<file path="config.mk">
export PLATFORM = asap7
export DESIGN_NAME = mem_access_seq
export DESIGN_NICKNAME = d
export VERILOG_FILES = /design/src/rtl/mem_access_seq.sv
export SDC_FILE = /design/constraint.sdc
export NUM_CORES = 1
export LEC_CHECK = 0
export BUFFER_PORTS_ARGS = -buffer_cell BUFx2_ASAP7_75t_R
export CAP_MARGIN = 20
export CORE_ASPECT_RATIO = 0.9
export CORE_MARGIN = 2.5
export CORE_UTILIZATION = 45
export CORNER = BC
export DETAILED_ROUTE_END_ITERATION = 7
export GPL_ROUTABILITY_DRIVEN = 0
export PLACE_DENSITY = 0.78
export SLEW_MARGIN = 10
export SYNTH_ARGS = -nofsm -noshare
export SYNTH_HDL_FRONTEND = slang
export SYNTH_SLANG_ARGS = --single-unit
</file>
<file path="constraint.sdc">
# times in ps, capacitances in fF
create_clock -name clk -period 205 [get_ports clk]
set_input_delay 10.25 -clock clk [delete_from_list [all_inputs] [get_ports clk]]
set_output_delay 10.25 -clock clk [all_outputs]
set_load 2 [all_outputs]
</file>
<file path="src/rtl/mem_access_seq.sv">
// -----------------------------------------------------------------------------
// mem_access_seq
//
// Purpose:
//   Instruction-cycle timing sequencer for a simple accumulator-style CPU.
//   It steps through timing states T0..T5 and latches the opcode decode (D)
//   and the indirect bit (I) at T2. It drives the memory READ/WRITE strobes
//   and ends each instruction on its opcode-dependent final step. It can halt
//   at an instruction boundary, and it can optionally stall on memory.
//
// Build option:
//   MEM_ACCESS_SEQ_WAIT_EN - when defined, an access with mem_ready=0 stalls
//                            the sequencer in WAIT. When undefined,
//                            mem_ready is ignored and every step takes one
//                            cycle.
//
// Ports:
//   clk        in   1  clock, all state on the rising edge
//   rst        in   1  asynchronous active-high reset
//   start      in   1  begin instruction cycles from IDLE or HALTED
//   halt_req   in   1  stop at the next instruction boundary
//   ir_op      in   3  opcode field IR[14:12]
//   ir_i       in   1  indirect bit IR[15]
//   mem_ready  in   1  memory completes the current access this cycle
//   T          out  6  one-hot timing step, zero when not running
//   D          out  8  one-hot latched opcode decode
//   READ       out  1  memory read strobe
//   WRITE      out  1  memory write strobe
//   busy       out  1  high in RUN or WAIT
//   instr_done out  1  pulse on the final step of each instruction
// -----------------------------------------------------------------------------
module mem_access_seq (
    input  logic       clk,
    input  logic       rst,
    input  logic       start,
    input  logic       halt_req,
    input  logic [2:0] ir_op,
    input  logic       ir_i,
    input  logic       mem_ready,
    output logic [5:0] T,
    output logic [7:0] D,
    output logic       READ,
    output logic       WRITE,
    output logic       busy,
    output logic       instr_done
);

    typedef enum logic [1:0] {
        IDLE   = 2'd0,
        RUN    = 2'd1,
        WAIT   = 2'd2,
        HALTED = 2'd3
    } state_t;

    state_t     state;
    logic [5:0] t_reg;      // one-hot step, all-zero outside RUN/WAIT
    logic [7:0] d_reg;
    logic       i_reg;
    logic       halt_pend;  // halt_req seen since the last boundary

    logic       running;
    logic       last_step;
    logic       stall;

    assign running = (state == RUN) || (state == WAIT);

    // Final step depends on the decoded opcode; D is already valid from T3.
    assign last_step = running &&
                       ((t_reg[3] && d_reg[7]) ||
                        (t_reg[4] && (d_reg[3] || d_reg[4])) ||
                        (t_reg[5] && (d_reg[0] || d_reg[1] || d_reg[2] ||
                                      d_reg[5] || d_reg[6])));

    always_comb begin
        READ  = 1'b0;
        WRITE = 1'b0;
        if (running) begin
            READ  = t_reg[1] ||
                    (!d_reg[7] && i_reg && t_reg[3]) ||
                    ((d_reg[0] || d_reg[1] || d_reg[2] || d_reg[6]) && t_reg[4]);
            WRITE = ((d_reg[3] || d_reg[5]) && t_reg[4]) ||
                    (d_reg[6] && t_reg[5]);
        end
    end

`ifdef MEM_ACCESS_SEQ_WAIT_EN
    // T0 and T2 never strobe memory, so they can never stall.
    assign stall = (READ || WRITE) && !mem_ready;
`else
    logic unused_mem_ready;
    assign unused_mem_ready = mem_ready;
    assign stall = 1'b0;
`endif

    assign T          = t_reg;
    assign D          = d_reg;
    assign busy       = running;
    assign instr_done = last_step && !stall;

    always_ff @(posedge clk or posedge rst) begin
        if (rst) begin
            state     <= IDLE;
            t_reg     <= 6'b000000;
            d_reg     <= 8'h00;
            i_reg     <= 1'b0;
            halt_pend <= 1'b0;
        end else begin
            case (state)
                IDLE, HALTED: begin
                    if (start) begin
                        state     <= RUN;
                        t_reg     <= 6'b000001;
                        // A simultaneous halt request takes effect at the
                        // first boundary.
                        halt_pend <= halt_req;
                    end else begin
                        halt_pend <= 1'b0;
                    end
                end
                RUN, WAIT: begin
                    if (stall) begin
                        state     <= WAIT;
                        halt_pend <= halt_pend || halt_req;
                    end else begin
                        if (t_reg[2]) begin
                            d_reg <= 8'd1 << ir_op;
                            i_reg <= ir_i;
                        end
                        if (last_step) begin
                            halt_pend <= 1'b0;
                            if (halt_pend || halt_req) begin
                                state <= HALTED;
                                t_reg <= 6'b000000;
                            end else begin
                                state <= RUN;
                                t_reg <= 6'b000001;
                            end
                        end else begin
                            state     <= RUN;
                            t_reg     <= {t_reg[4:0], 1'b0};
                            halt_pend <= halt_pend || halt_req;
                        end
                    end
                end
                default: begin
                    state <= IDLE;
                    t_reg <= 6'b000000;
                end
            endcase
        end
    end

endmodule

</file>
# Word level (Yosys, flattened, before mapping)
# Cells that the tools add are included.
# word_totals
regBits	18
output_inout_bits	18
input_bits	9
wordCells	51
# classes
reduce_logical	28
n_eq_ne	4
mux	13
shift	1
# ops
op	n
$logic_or A1 B1 Y1	14
$mux W6	2
$pmux W6 S2	1
$logic_and A1 B1 Y1	9
$shl A1 B3 Y8 const A	1
$mux W2	3
$mux W1	5
$eq A2 B2 Y1 const B	2
$pmux W2 S2	1
$reduce_or A2 Y1	2
$eq A2 B1 Y1 const B	1
$logic_not A2 Y1	1
$ne A2 B2 Y1 const B	1
$pmux W1 S2	1
$reduce_and A2 Y1	1
$logic_not A1 Y1	1

# Depth between registers and ports, before layout
# Gate-level depths: netlist of run 1.
# logic_depth
ltp_word	9
depth_mapped	5
depth_no_buf	5

# Worst setup path after synthesis of run 1
# OpenSTA, ideal clock, no wires.
# synth_path
kind	reg-to-reg
startpoint	register t_reg[5], in the netlist T[5]
endpoint	register halt_pend
period_less_slack_ps	152.0
path_slack_ps	53.0
stages_incl_launch_ff	6
arrival_time_ps	146.8
n_path_buf	1
path_cell_list	DFFASRHQNx1 -> OA22x2 -> OA211x2 -> BUFx6f -> OA211x2 -> OR2x2
# synth_between
elab_chain_cells	5
# synth_lines
element	line_no	text
from (decl)	56	logic [5:0] t_reg;
from (signal assigned)	140	t_reg <= {t_reg[4:0], 1'b0};
$logic_and A1 B1 Y1	71	(t_reg[5] && (d_reg[0] || d_reg[1] || d_reg[2] ||
$logic_or A1 B1 Y1	70	(t_reg[4] && (d_reg[3] || d_reg[4])) ||
$logic_and A1 B1 Y1	68	assign last_step = running &&
$mux W1	129	if (last_step) begin
$pmux W1 S2	108	case (state)
to (signal assigned)	115	halt_pend <= halt_req;
to (signal assigned)	123	halt_pend <= halt_pend || halt_req;
to (signal assigned)	141	halt_pend <= halt_pend || halt_req;
to (decl)	59	logic halt_pend;
# Every way passes these cells.
# A chain may end at the register's enable or synchronous reset.

# Final worst setup path of run 1
# layout_path
startpoint	register d_reg[0], in the netlist D[0]
endpoint	output port instr_done
# layout_between
elab_chain_cells	7
# layout_lines
element	line_no	text
from (decl)	57	logic [7:0] d_reg;
from (signal assigned)	126	d_reg <= 8'd1 << ir_op;
$logic_or A1 B1 Y1 (3 in a row)	71	
$logic_or A1 B1 Y1	72	d_reg[5] || d_reg[6])));
$logic_and A1 B1 Y1	71	
$logic_or A1 B1 Y1	70	
$logic_and A1 B1 Y1	68	
to (decl)	45	output logic instr_done
# Every way passes these cells.

==> results of run 1 <==
-- stage by stage --
stage	power, mW	util [%]	instances	area [um2]	hold slack (ps)
2_1_floorplan	0.396	-	111	14.0	14.8
3_3_place_gp	0.467	60.9	171	16.8	26.7
3_5_place_dp	0.472	60.9	171	16.8	27.3
4_1_cts	0.555	64.2	182	17.7	0.123
5_1_grt	0.572	64.7	184	17.8	2.68
6_report	0.552	64.7	184	17.8	2.80
-- worst reg2reg max path: stages (launching register included) --
cell         delay [ps]
DFFASRHQNx1          51
XNOR2x1              24
INVx3                15
NAND2x2              18
OR4x1                29
BUFx2                15
OAI21x1               5
-- layout by cell type, fill, tap and decap left out, drive strengths merged --
cell,n
BUF,39
INV,23
DFFASRHQN,18
TIEHI,18
AO21,9
AND4,7
AO32,6
AND2,5
OA211,3
OR3,3
NAND2,3
NOR2,3
OA21,2
OR2,2
OR4,2
OAI21,2
XNOR2,1
OA22,1
AND3,1
-- per-layer routing --
metal / GRT usage, % / vias up / wire [um]
M7: 0 / - / 0
M6: 0 / 0 / 0
M5: 1.41 / 0 / 18
M4: 1.76 / 26 / 33
M3: 6.79 / 66 / 149
M2: 6.39 / 561 / 95
M1: - / 404 / -
-- power by group through the flow --
stage | Clock (mW) | Sequential [mW] | Combinational, mW
2_1_floorplan | 0 | 0.199 | 0.197
3_3_place_gp | 0 | 0.203 | 0.264
3_5_place_dp | 0 | 0.204 | 0.267
4_1_cts | 0.0836 | 0.201 | 0.271
5_1_grt | 0.0873 | 0.203 | 0.282
6_report | 0.0838 | 0.200 | 0.268
-- worst paths after layout --
| check | end | slack [ps] | cells past startpoint |
|---|---|---|---|
| worst max-delay path | instr_done | 25 | 4 |
| worst min-delay path | D[1] | 3 | 3 |
| worst max register to register | D[4] | 38 | 6 |
| worst min register to register | D[0] | 42 | 1 |
| max in group asynchronous | T[4] | 174 | 3 |
| min in group asynchronous | T[2] | 10 | 3 |
-- cell families (layout without fill, tap and decap cells) --
group | Yosys count | count (layout) | synth area share, %
compound gates | 23 | 23 | 18.2
xor+xnor | 1 | 1 | 1.32
buf+inv | 25 | 62 | 9.43
flops | 18 | 18 | 51.3
other cells | 1 | 18 | 0.329
simple gates | 26 | 26 | 19.4
-- area by class of cell --
class	count	area share, %
tap	36	5.89
sequential	18	38.3
inverter	23	5.81
multi-input combinational	50	29.0
tie	18	4.42
clock buffer	4	2.21
timing repair buffer	35	14.4
==> metrics.csv, run 1 <==
metric,value,unit
synthFlopType,DFFASRHQNx1,
fill_cells,153,
tns,0,ps
yosys.cell_types.count,24,
num_rows,18,
cp_slowest_cell,DFFASRHQNx1,
swShare,39.4,%
hold_path.class,in -> reg,
path_class,reg -> out,
sequentialPowerShare,36.3,%
cts_buffers,3,
cts_root_buf,BUFx2,
nets,158,
pre_cts_ws,48.1,ps
max_slew_margin,64.9,%
initial_utilization,48.3,%
routedWlPerCell,1.61,um
p_leak,8.80,nW
slew_violations,0,
startpoint_type,flip-flop,
cts_setup_buffers,0,
multi_input_area,5.18,um2
initialDrtViolationCount,26,
wl,296,um
p_clk_share,15.2,%
worst-path-buf-inv,1,
endpoint_kind,output port,
fmax,5550,MHz
cp_data_arrival_time,170,ps
p_int,0.334,mW
cts_hold_buf,7,
drc,0,
io_buffer_count,25,
min_period_over_period,88.0,%
die-area,109,um2
postSynthCellCount,94,
io-pin-count,27,
syn_to_final_growth,34.1,%
via_count,1057,
cap_violations,0,
max_slew.worst_pin.slew,112,ps
clk_pin_slew_worst_paths,24,ps
fin_worst_skew,3.20,ps
synthTopCellsByCount,"22 x INVx1, 18 x DFFASRHQNx1, 9 x AO21x1",
seqCellArea,6.82,um2
setup_violations,0,
cts.sinks,18,
powerDensity,31000,nW/um2
coreArea,27.6,um2
synthTopCellsByArea,"DFFASRHQNx1 51%, INVx1 7.2%, AO21x1 5.9%, AND4x1 5.4%, AO32x1 5.3%",
startpoint,D[0],
ys_ff_latch,18,
yosysWarnings,1,
insertion_delay,34,ps
critPathMaxStageDelay,51,ps
diodes,0,
p_comb_share,48.5,%
largest_reg_flops,8,
syn_area,13.3,um2
power.switching,0.217,mW
overflow,0,
grt_pass1_wl,464,um
hold_start,ir_op[0],
crit_fanout,8,
grt_usage,3.35,%
grt_pass1_vias,980,
ant_nets,0,
irDropWorstVdd,13.2,mV
crit_family,flip-flops,
die_y,10.2,um
ys_seq_area_share,51.3,%
post-dp-hpwl,239,um
drive_above_1_share,37.2,%
cts_tree,built,
worst_ep_required_time,195,ps
rsz0062_at_grt,no,
via_per_inst,5.74,
cts.repair.resized,0,
synth.largest_area_cell,DFFASRHQNx1,
dr.pass1.iters,2,
yosysMostFrequentCell,INVx1,
yosysTopAreaCellShare,51.3,%
async_flop_share,100,%
worst_slack,24.7,ps
timing.rr.start,state[0],
cp_cell_sequence,AND4x1 > OA211x2 > NOR2x2 > BUFx2,
hold_viol_final,0,
die_x,10.7,um
avgSynthCellArea,0.141,um2
cts_buffer_depth,2,
htreeDepth,1,
status,"complete, no violations",
grt_start_max_net_pins,19,
finalCriticalPeriod,180,ps
Note: power is estimated with default switching activity, not from simulation.
==> inputs of run 2 (changes only) <==
==> constraint.sdc (replaced) <==
# times in ps, capacitances in fF
create_clock -name clk -period 190 [get_ports clk]
set_input_delay 9.5 -clock clk [delete_from_list [all_inputs] [get_ports clk]]
set_output_delay 9.5 -clock clk [all_outputs]
set_load 2 [all_outputs]
==> run 2 against run 1 <==
Sequential power increased by 8%. Design area decreased by 0.41%. Global-route usage is essentially flat. Critical path depth stayed put. Highest routed layer unchanged.
==> metrics.csv, run 2 (same netlist as run 1, synthesis figures left out) <==
metric,value,unit
irDropWorstVdd,12.2,mV
path_class,reg -> out,
insertion_delay,33,ps
final_area,17.8,um2
worst_slack,11.1,ps
overflow,0,
pre_cts_ws,32.9,ps
hold_viol_final,0,
ant_nets,0,
grt_pass1_vias,993,
wl_m3,149,um
slew_violations,0,
io_buffer_count,25,
powerDensity,33500,nW/um2
grt_pass1_wl,471,um
routedWlPerCell,1.63,um
nets,157,
dr.pass1.iters,2,
grt_start_max_net_pins,19,
max_slew_margin,65.1,%
coreArea,27.6,um2
cts.sinks,18,
rsz0062_at_grt,no,
final_cell_mix,"36 x BUFx2, 22 x INVx1, 18 x DFFASRHQNx1, 18 x TIEHIx1, 9 x AO21x1",
endpoint_kind,output port,
setup_violations,0,
dr_wl_m4,27,um
cp_data_arrival_time,169,ps
grt_usage,3.39,%
largest_reg_flops,8,
highest_layer,M5,
die_x,10.7,um
crit_fanout,8,
status,"complete, no violations",
diodes,0,
max_slew.worst_pin.slew,112,ps
tns,0,ps
finalCriticalPeriod,179,ps
initialDrtViolationCount,12,
drc,0,
layout_commonest_cell,BUFx2,
cp_slowest_cell,DFFASRHQNx1,
hold_path.class,in -> reg,
place_area,16.8,um2
wl,298,um
cts_buffers,3,
initial_utilization,48.3,%
fin_worst_skew,2.46,ps
drive_above_1_share,36.7,%
fmax,5590,MHz
cts_root_buf,BUFx2,
p_leak,8.69,nW
via_per_inst,5.65,
io-pin-count,27,
cts_buffer_depth,2,
die_y,10.2,um
worst_ep_required_time,181,ps
syn_to_final_growth,33.6,%
cap_violations,0,
clk_pin_slew_worst_paths,23,ps
m2_length,98,um
via_count,1034,
min_period_over_period,94.1,%
post-dp-hpwl,240,um
num_rows,18,
die-area,109,um2
cts.repair.resized,0,
htreeDepth,1,
critPathMaxStageDelay,52,ps
fill_cells,150,
cp_cell_sequence,AND4x1 > OA211x2 > NOR2x2 > BUFx2,
startpoint_type,flip-flop,
cts_tree,built,
run 2: path summary, 6_finish.rpt:
path,from,to,slack (ps),cells after the start
worst max-delay path,D[0],instr_done,11,4
worst min-delay path,ir_op[2],D[6],2,3
worst max register to register,state[0],D[0],20,6
worst min register to register,D[4],D[4],42,1
max in group asynchronous,rst,D[1],160,3
min in group asynchronous,rst,T[0],11,3
run 2: where the power goes:
group	leakage, nW	total, mW	internal, mW	switching, mW
logic	6.49	0.288	0.136	0.152
registers	1.92	0.217	0.180	0.0367
clock network	0.283	0.0900	0.0450	0.0449
total	8.69	0.595	0.361	0.234
run 2: worst max-delay path: cells and delay by family, from the launching register on:
family / cells / cell delay (ps)
simple gates: 2 / 36
compound gates: 1 / 30
flops: 1 / 52
buf+inv: 1 / 16
run 2: timing repair:
item,in CTS,in global routing
setup endpoints to repair,0,0
hold endpoints to repair,15,0
setup buffers,0,0
hold buffers,8,0
run 2: cell type report:
type	instances	area [um2]	area share [%]
Inverter	23	1.04	5.83
Tap cell	36	1.05	5.91
Sequential cell	18	6.82	38.4
Timing Repair Buffer	34	2.49	14.0
Multi-Input combinational cell	50	5.18	29.1
Clock buffer	4	0.394	2.22
Tie cell	18	0.787	4.43
run 2: per-layer routing:
| metal | vias to the layer above | track usage (%) |
|---|---|---|
| M7 | - | 0 |
| M6 | 0 | 0 |
| M5 | 0 | 1.71 |
| M4 | 25 | 1.65 |
| M3 | 63 | 6.73 |
| M2 | 544 | 6.52 |
| M1 | 402 | - |
run 2: per-stage QoR:
| step | utilization (%) | hold slack, ps | total power, mW | cells |
|---|---|---|---|---|
| 2_1_floorplan | - | 14.1 | 0.427 | 111 |
| 3_3_place_gp | 60.9 | 26.0 | 0.504 | 171 |
| 3_5_place_dp | 60.9 | 26.1 | 0.509 | 171 |
| 4_1_cts | 64.4 | 1.44 | 0.599 | 183 |
| 5_1_grt | 64.4 | 1.87 | 0.617 | 183 |
| 6_report | 64.4 | 2.37 | 0.595 | 183 |
==> inputs of run 3 (changes only) <==
--- a/config.mk
+++ b/config.mk
@@ -9,11 +9,11 @@
 export CAP_MARGIN = 20
 export CORE_ASPECT_RATIO = 0.9
 export CORE_MARGIN = 2.5
-export CORE_UTILIZATION = 45
+export CORE_UTILIZATION = 52
 export CORNER = BC
 export DETAILED_ROUTE_END_ITERATION = 7
 export GPL_ROUTABILITY_DRIVEN = 0
-export PLACE_DENSITY = 0.78
+export PLACE_DENSITY = 0.87
 export SLEW_MARGIN = 10
 export SYNTH_ARGS = -nofsm -noshare
 export SYNTH_HDL_FRONTEND = slang
==> run 3 against run 2 <==
Worst setup slack better by 2.0 ps. First-iteration DRC count is 140% higher. Final cell count is 2.2% lower. Combinational power hardly changed. Sequential cell count stayed put. Wire length is 2.0% lower. Utilization is 7.4 points higher. Clock power is 31% lower. Non-clock buffer count is 1 lower. Register-to-register slack hardly changed. Largest power group unchanged.
==> metrics.csv, run 3 (same netlist as run 1, synthesis figures left out) <==
metric,value,unit
worst_slack,13.1,ps
max_slew.worst_pin.slew,105,ps
io-pin-count,27,
routedWlPerCell,1.63,um
path_class,reg -> out,
min_period_over_period,93.1,%
diodes,0,
final_cell_mix,"35 x BUFx2, 22 x INVx1, 18 x DFFASRHQNx1, 18 x TIEHIx1, 9 x AO21x1",
die_x,10.3,um
hold_viol_final,0,
hold_path.class,in -> reg,
worst_ep_required_time,181,ps
max_slew_margin,67.2,%
insertion_delay,32,ps
cts.sinks,18,
pre_cts_ws,33.8,ps
initialDrtViolationCount,29,
slew_violations,0,
initial_utilization,54.7,%
endpoint_kind,output port,
r2r_slack,19,ps
stdcell_count,179,
via_count,1057,
irDropWorstVdd,14.1,mV
final_area,17.5,um2
htreeDepth,1,
fill_cells,120,
total_power,0.566,mW
cts_buffers,3,
die_y,9.80,um
multi_input_area,5.18,um2
rsz0062_at_grt,no,
place_area,16.7,um2
die-area,101,um2
cp_data_arrival_time,167,ps
wl_m3,154,um
wl,292,um
seqCellArea,6.82,um2
fmax,5650,MHz
m2_length,90,um
startpoint_type,flip-flop,
cap_violations,0,
hold_depth,3,
tns,0,ps
post-dp-hpwl,238,um
syn_to_final_growth,31.2,%
grt_start_max_net_pins,19,
critPathMaxStageDelay,51,ps
worst-path-buf-inv,1,
timing.rr.start,state[0],
hold_start,ir_i,
ant_nets,0,
crit_family,flip-flops,
via_per_inst,5.91,
layout_commonest_cell,BUFx2,
grt_usage,3.46,%
nets,156,
io_buffer_count,25,
startpoint,D[0],
cts_setup_buffers,0,
p_leak,8.50,nW
cp_cell_sequence,AND4x1 > OA211x2 > NOR2x2 > BUFx2,
coreArea,24.3,um2
cts_tree,built,
finalCriticalPeriod,177,ps
cts_buffer_depth,2,
cp_slowest_cell,DFFASRHQNx1,
cts_root_buf,BUFx2,
setup_violations,0,
num_rows,17,
largest_reg_flops,8,
grt_pass1_vias,998,
drc,0,
dr.pass1.iters,2,
rr_worst_depth,6,
grt_pass1_wl,460,um
overflow,0,
powerDensity,32400,nW/um2
status,"complete, no violations",
dr_wl_m4,26,um
holdPathEnd,i_reg,
drive_above_1_share,35.9,%
placed_cells,169,
fin_worst_skew,2.24,ps
clk_pin_slew_worst_paths,20,ps
crit_fanout,8,
timing.rr.end,D[0],
## run 3: changes by cell type in the layout (fill, tap and decap cells not counted), sizes merged
cell / previous run / this run
BUF: 38 / 36
## run 3: how the worst max path moves through the flow
stage | depth (start not counted) | slack, ps | endpoint
2_1_floorplan | 5 | 38 | halt_pend
3_3_place_gp | 4 | 35 | halt_pend
3_5_place_dp | 4 | 34 | halt_pend
4_1_cts | 4 | 13 | instr_done
5_1_grt | 4 | 7 | instr_done
6_report | 4 | 13 | instr_done
## run 3: stage by stage
| step | utilization [%] | hold WS [ps] |
|---|---|---|
| 2_1_floorplan | - | 14.1 |
| 3_3_place_gp | 68.8 | 26.0 |
| 3_5_place_dp | 68.8 | 26.4 |
| 4_1_cts | 71.8 | 1.22 |
| 5_1_grt | 71.8 | 0.636 |
| 6_report | 71.8 | 1.50 |
## run 3: area by class of cell
class	count	share of cell area, %
Sequential cell	18	39.1
Multi-Input combinational cell	50	29.7
Timing Repair Buffer	33	13.9
Inverter	23	5.93
Tap cell	34	5.68
Tie cell	18	4.51
Clock buffer	3	1.25
## run 3: where the power goes
part	internal [mW]	switching [mW]	total, mW
sequential	0.180	0.0363	0.216
clock	0.0216	0.0401	0.0618
combinational	0.135	0.153	0.288
total	0.337	0.229	0.566
## run 3: worst reg2reg max path, delay by kind of cell (launching register included)
kind	cells	stage delay, ps
flip-flops	1	50
AND/OR/NAND/NOR	2	48
XOR/XNOR	1	24
buffers and inverters	2	30
AO/OA/AOI/OAI	1	5
## run 3: what timing repair did
item | 4_1_cts | 5_1_grt
hold buffers | 7 | 0
hold endpoints to repair | 12 | 0
resized for setup | 0 | 0
## run 3: routing by layer
metal / vias to the layer above / global-route usage (%) / share of wire (%)
M6: 0 / 0 / 0
M4: 23 / 1.09 / 8.9
M3: 76 / 7.51 / 53
M1: 399 / - / -
M2: 559 / 6.13 / 31
M5: 0 / 2.03 / 6.8
M7: - / 0 / 0
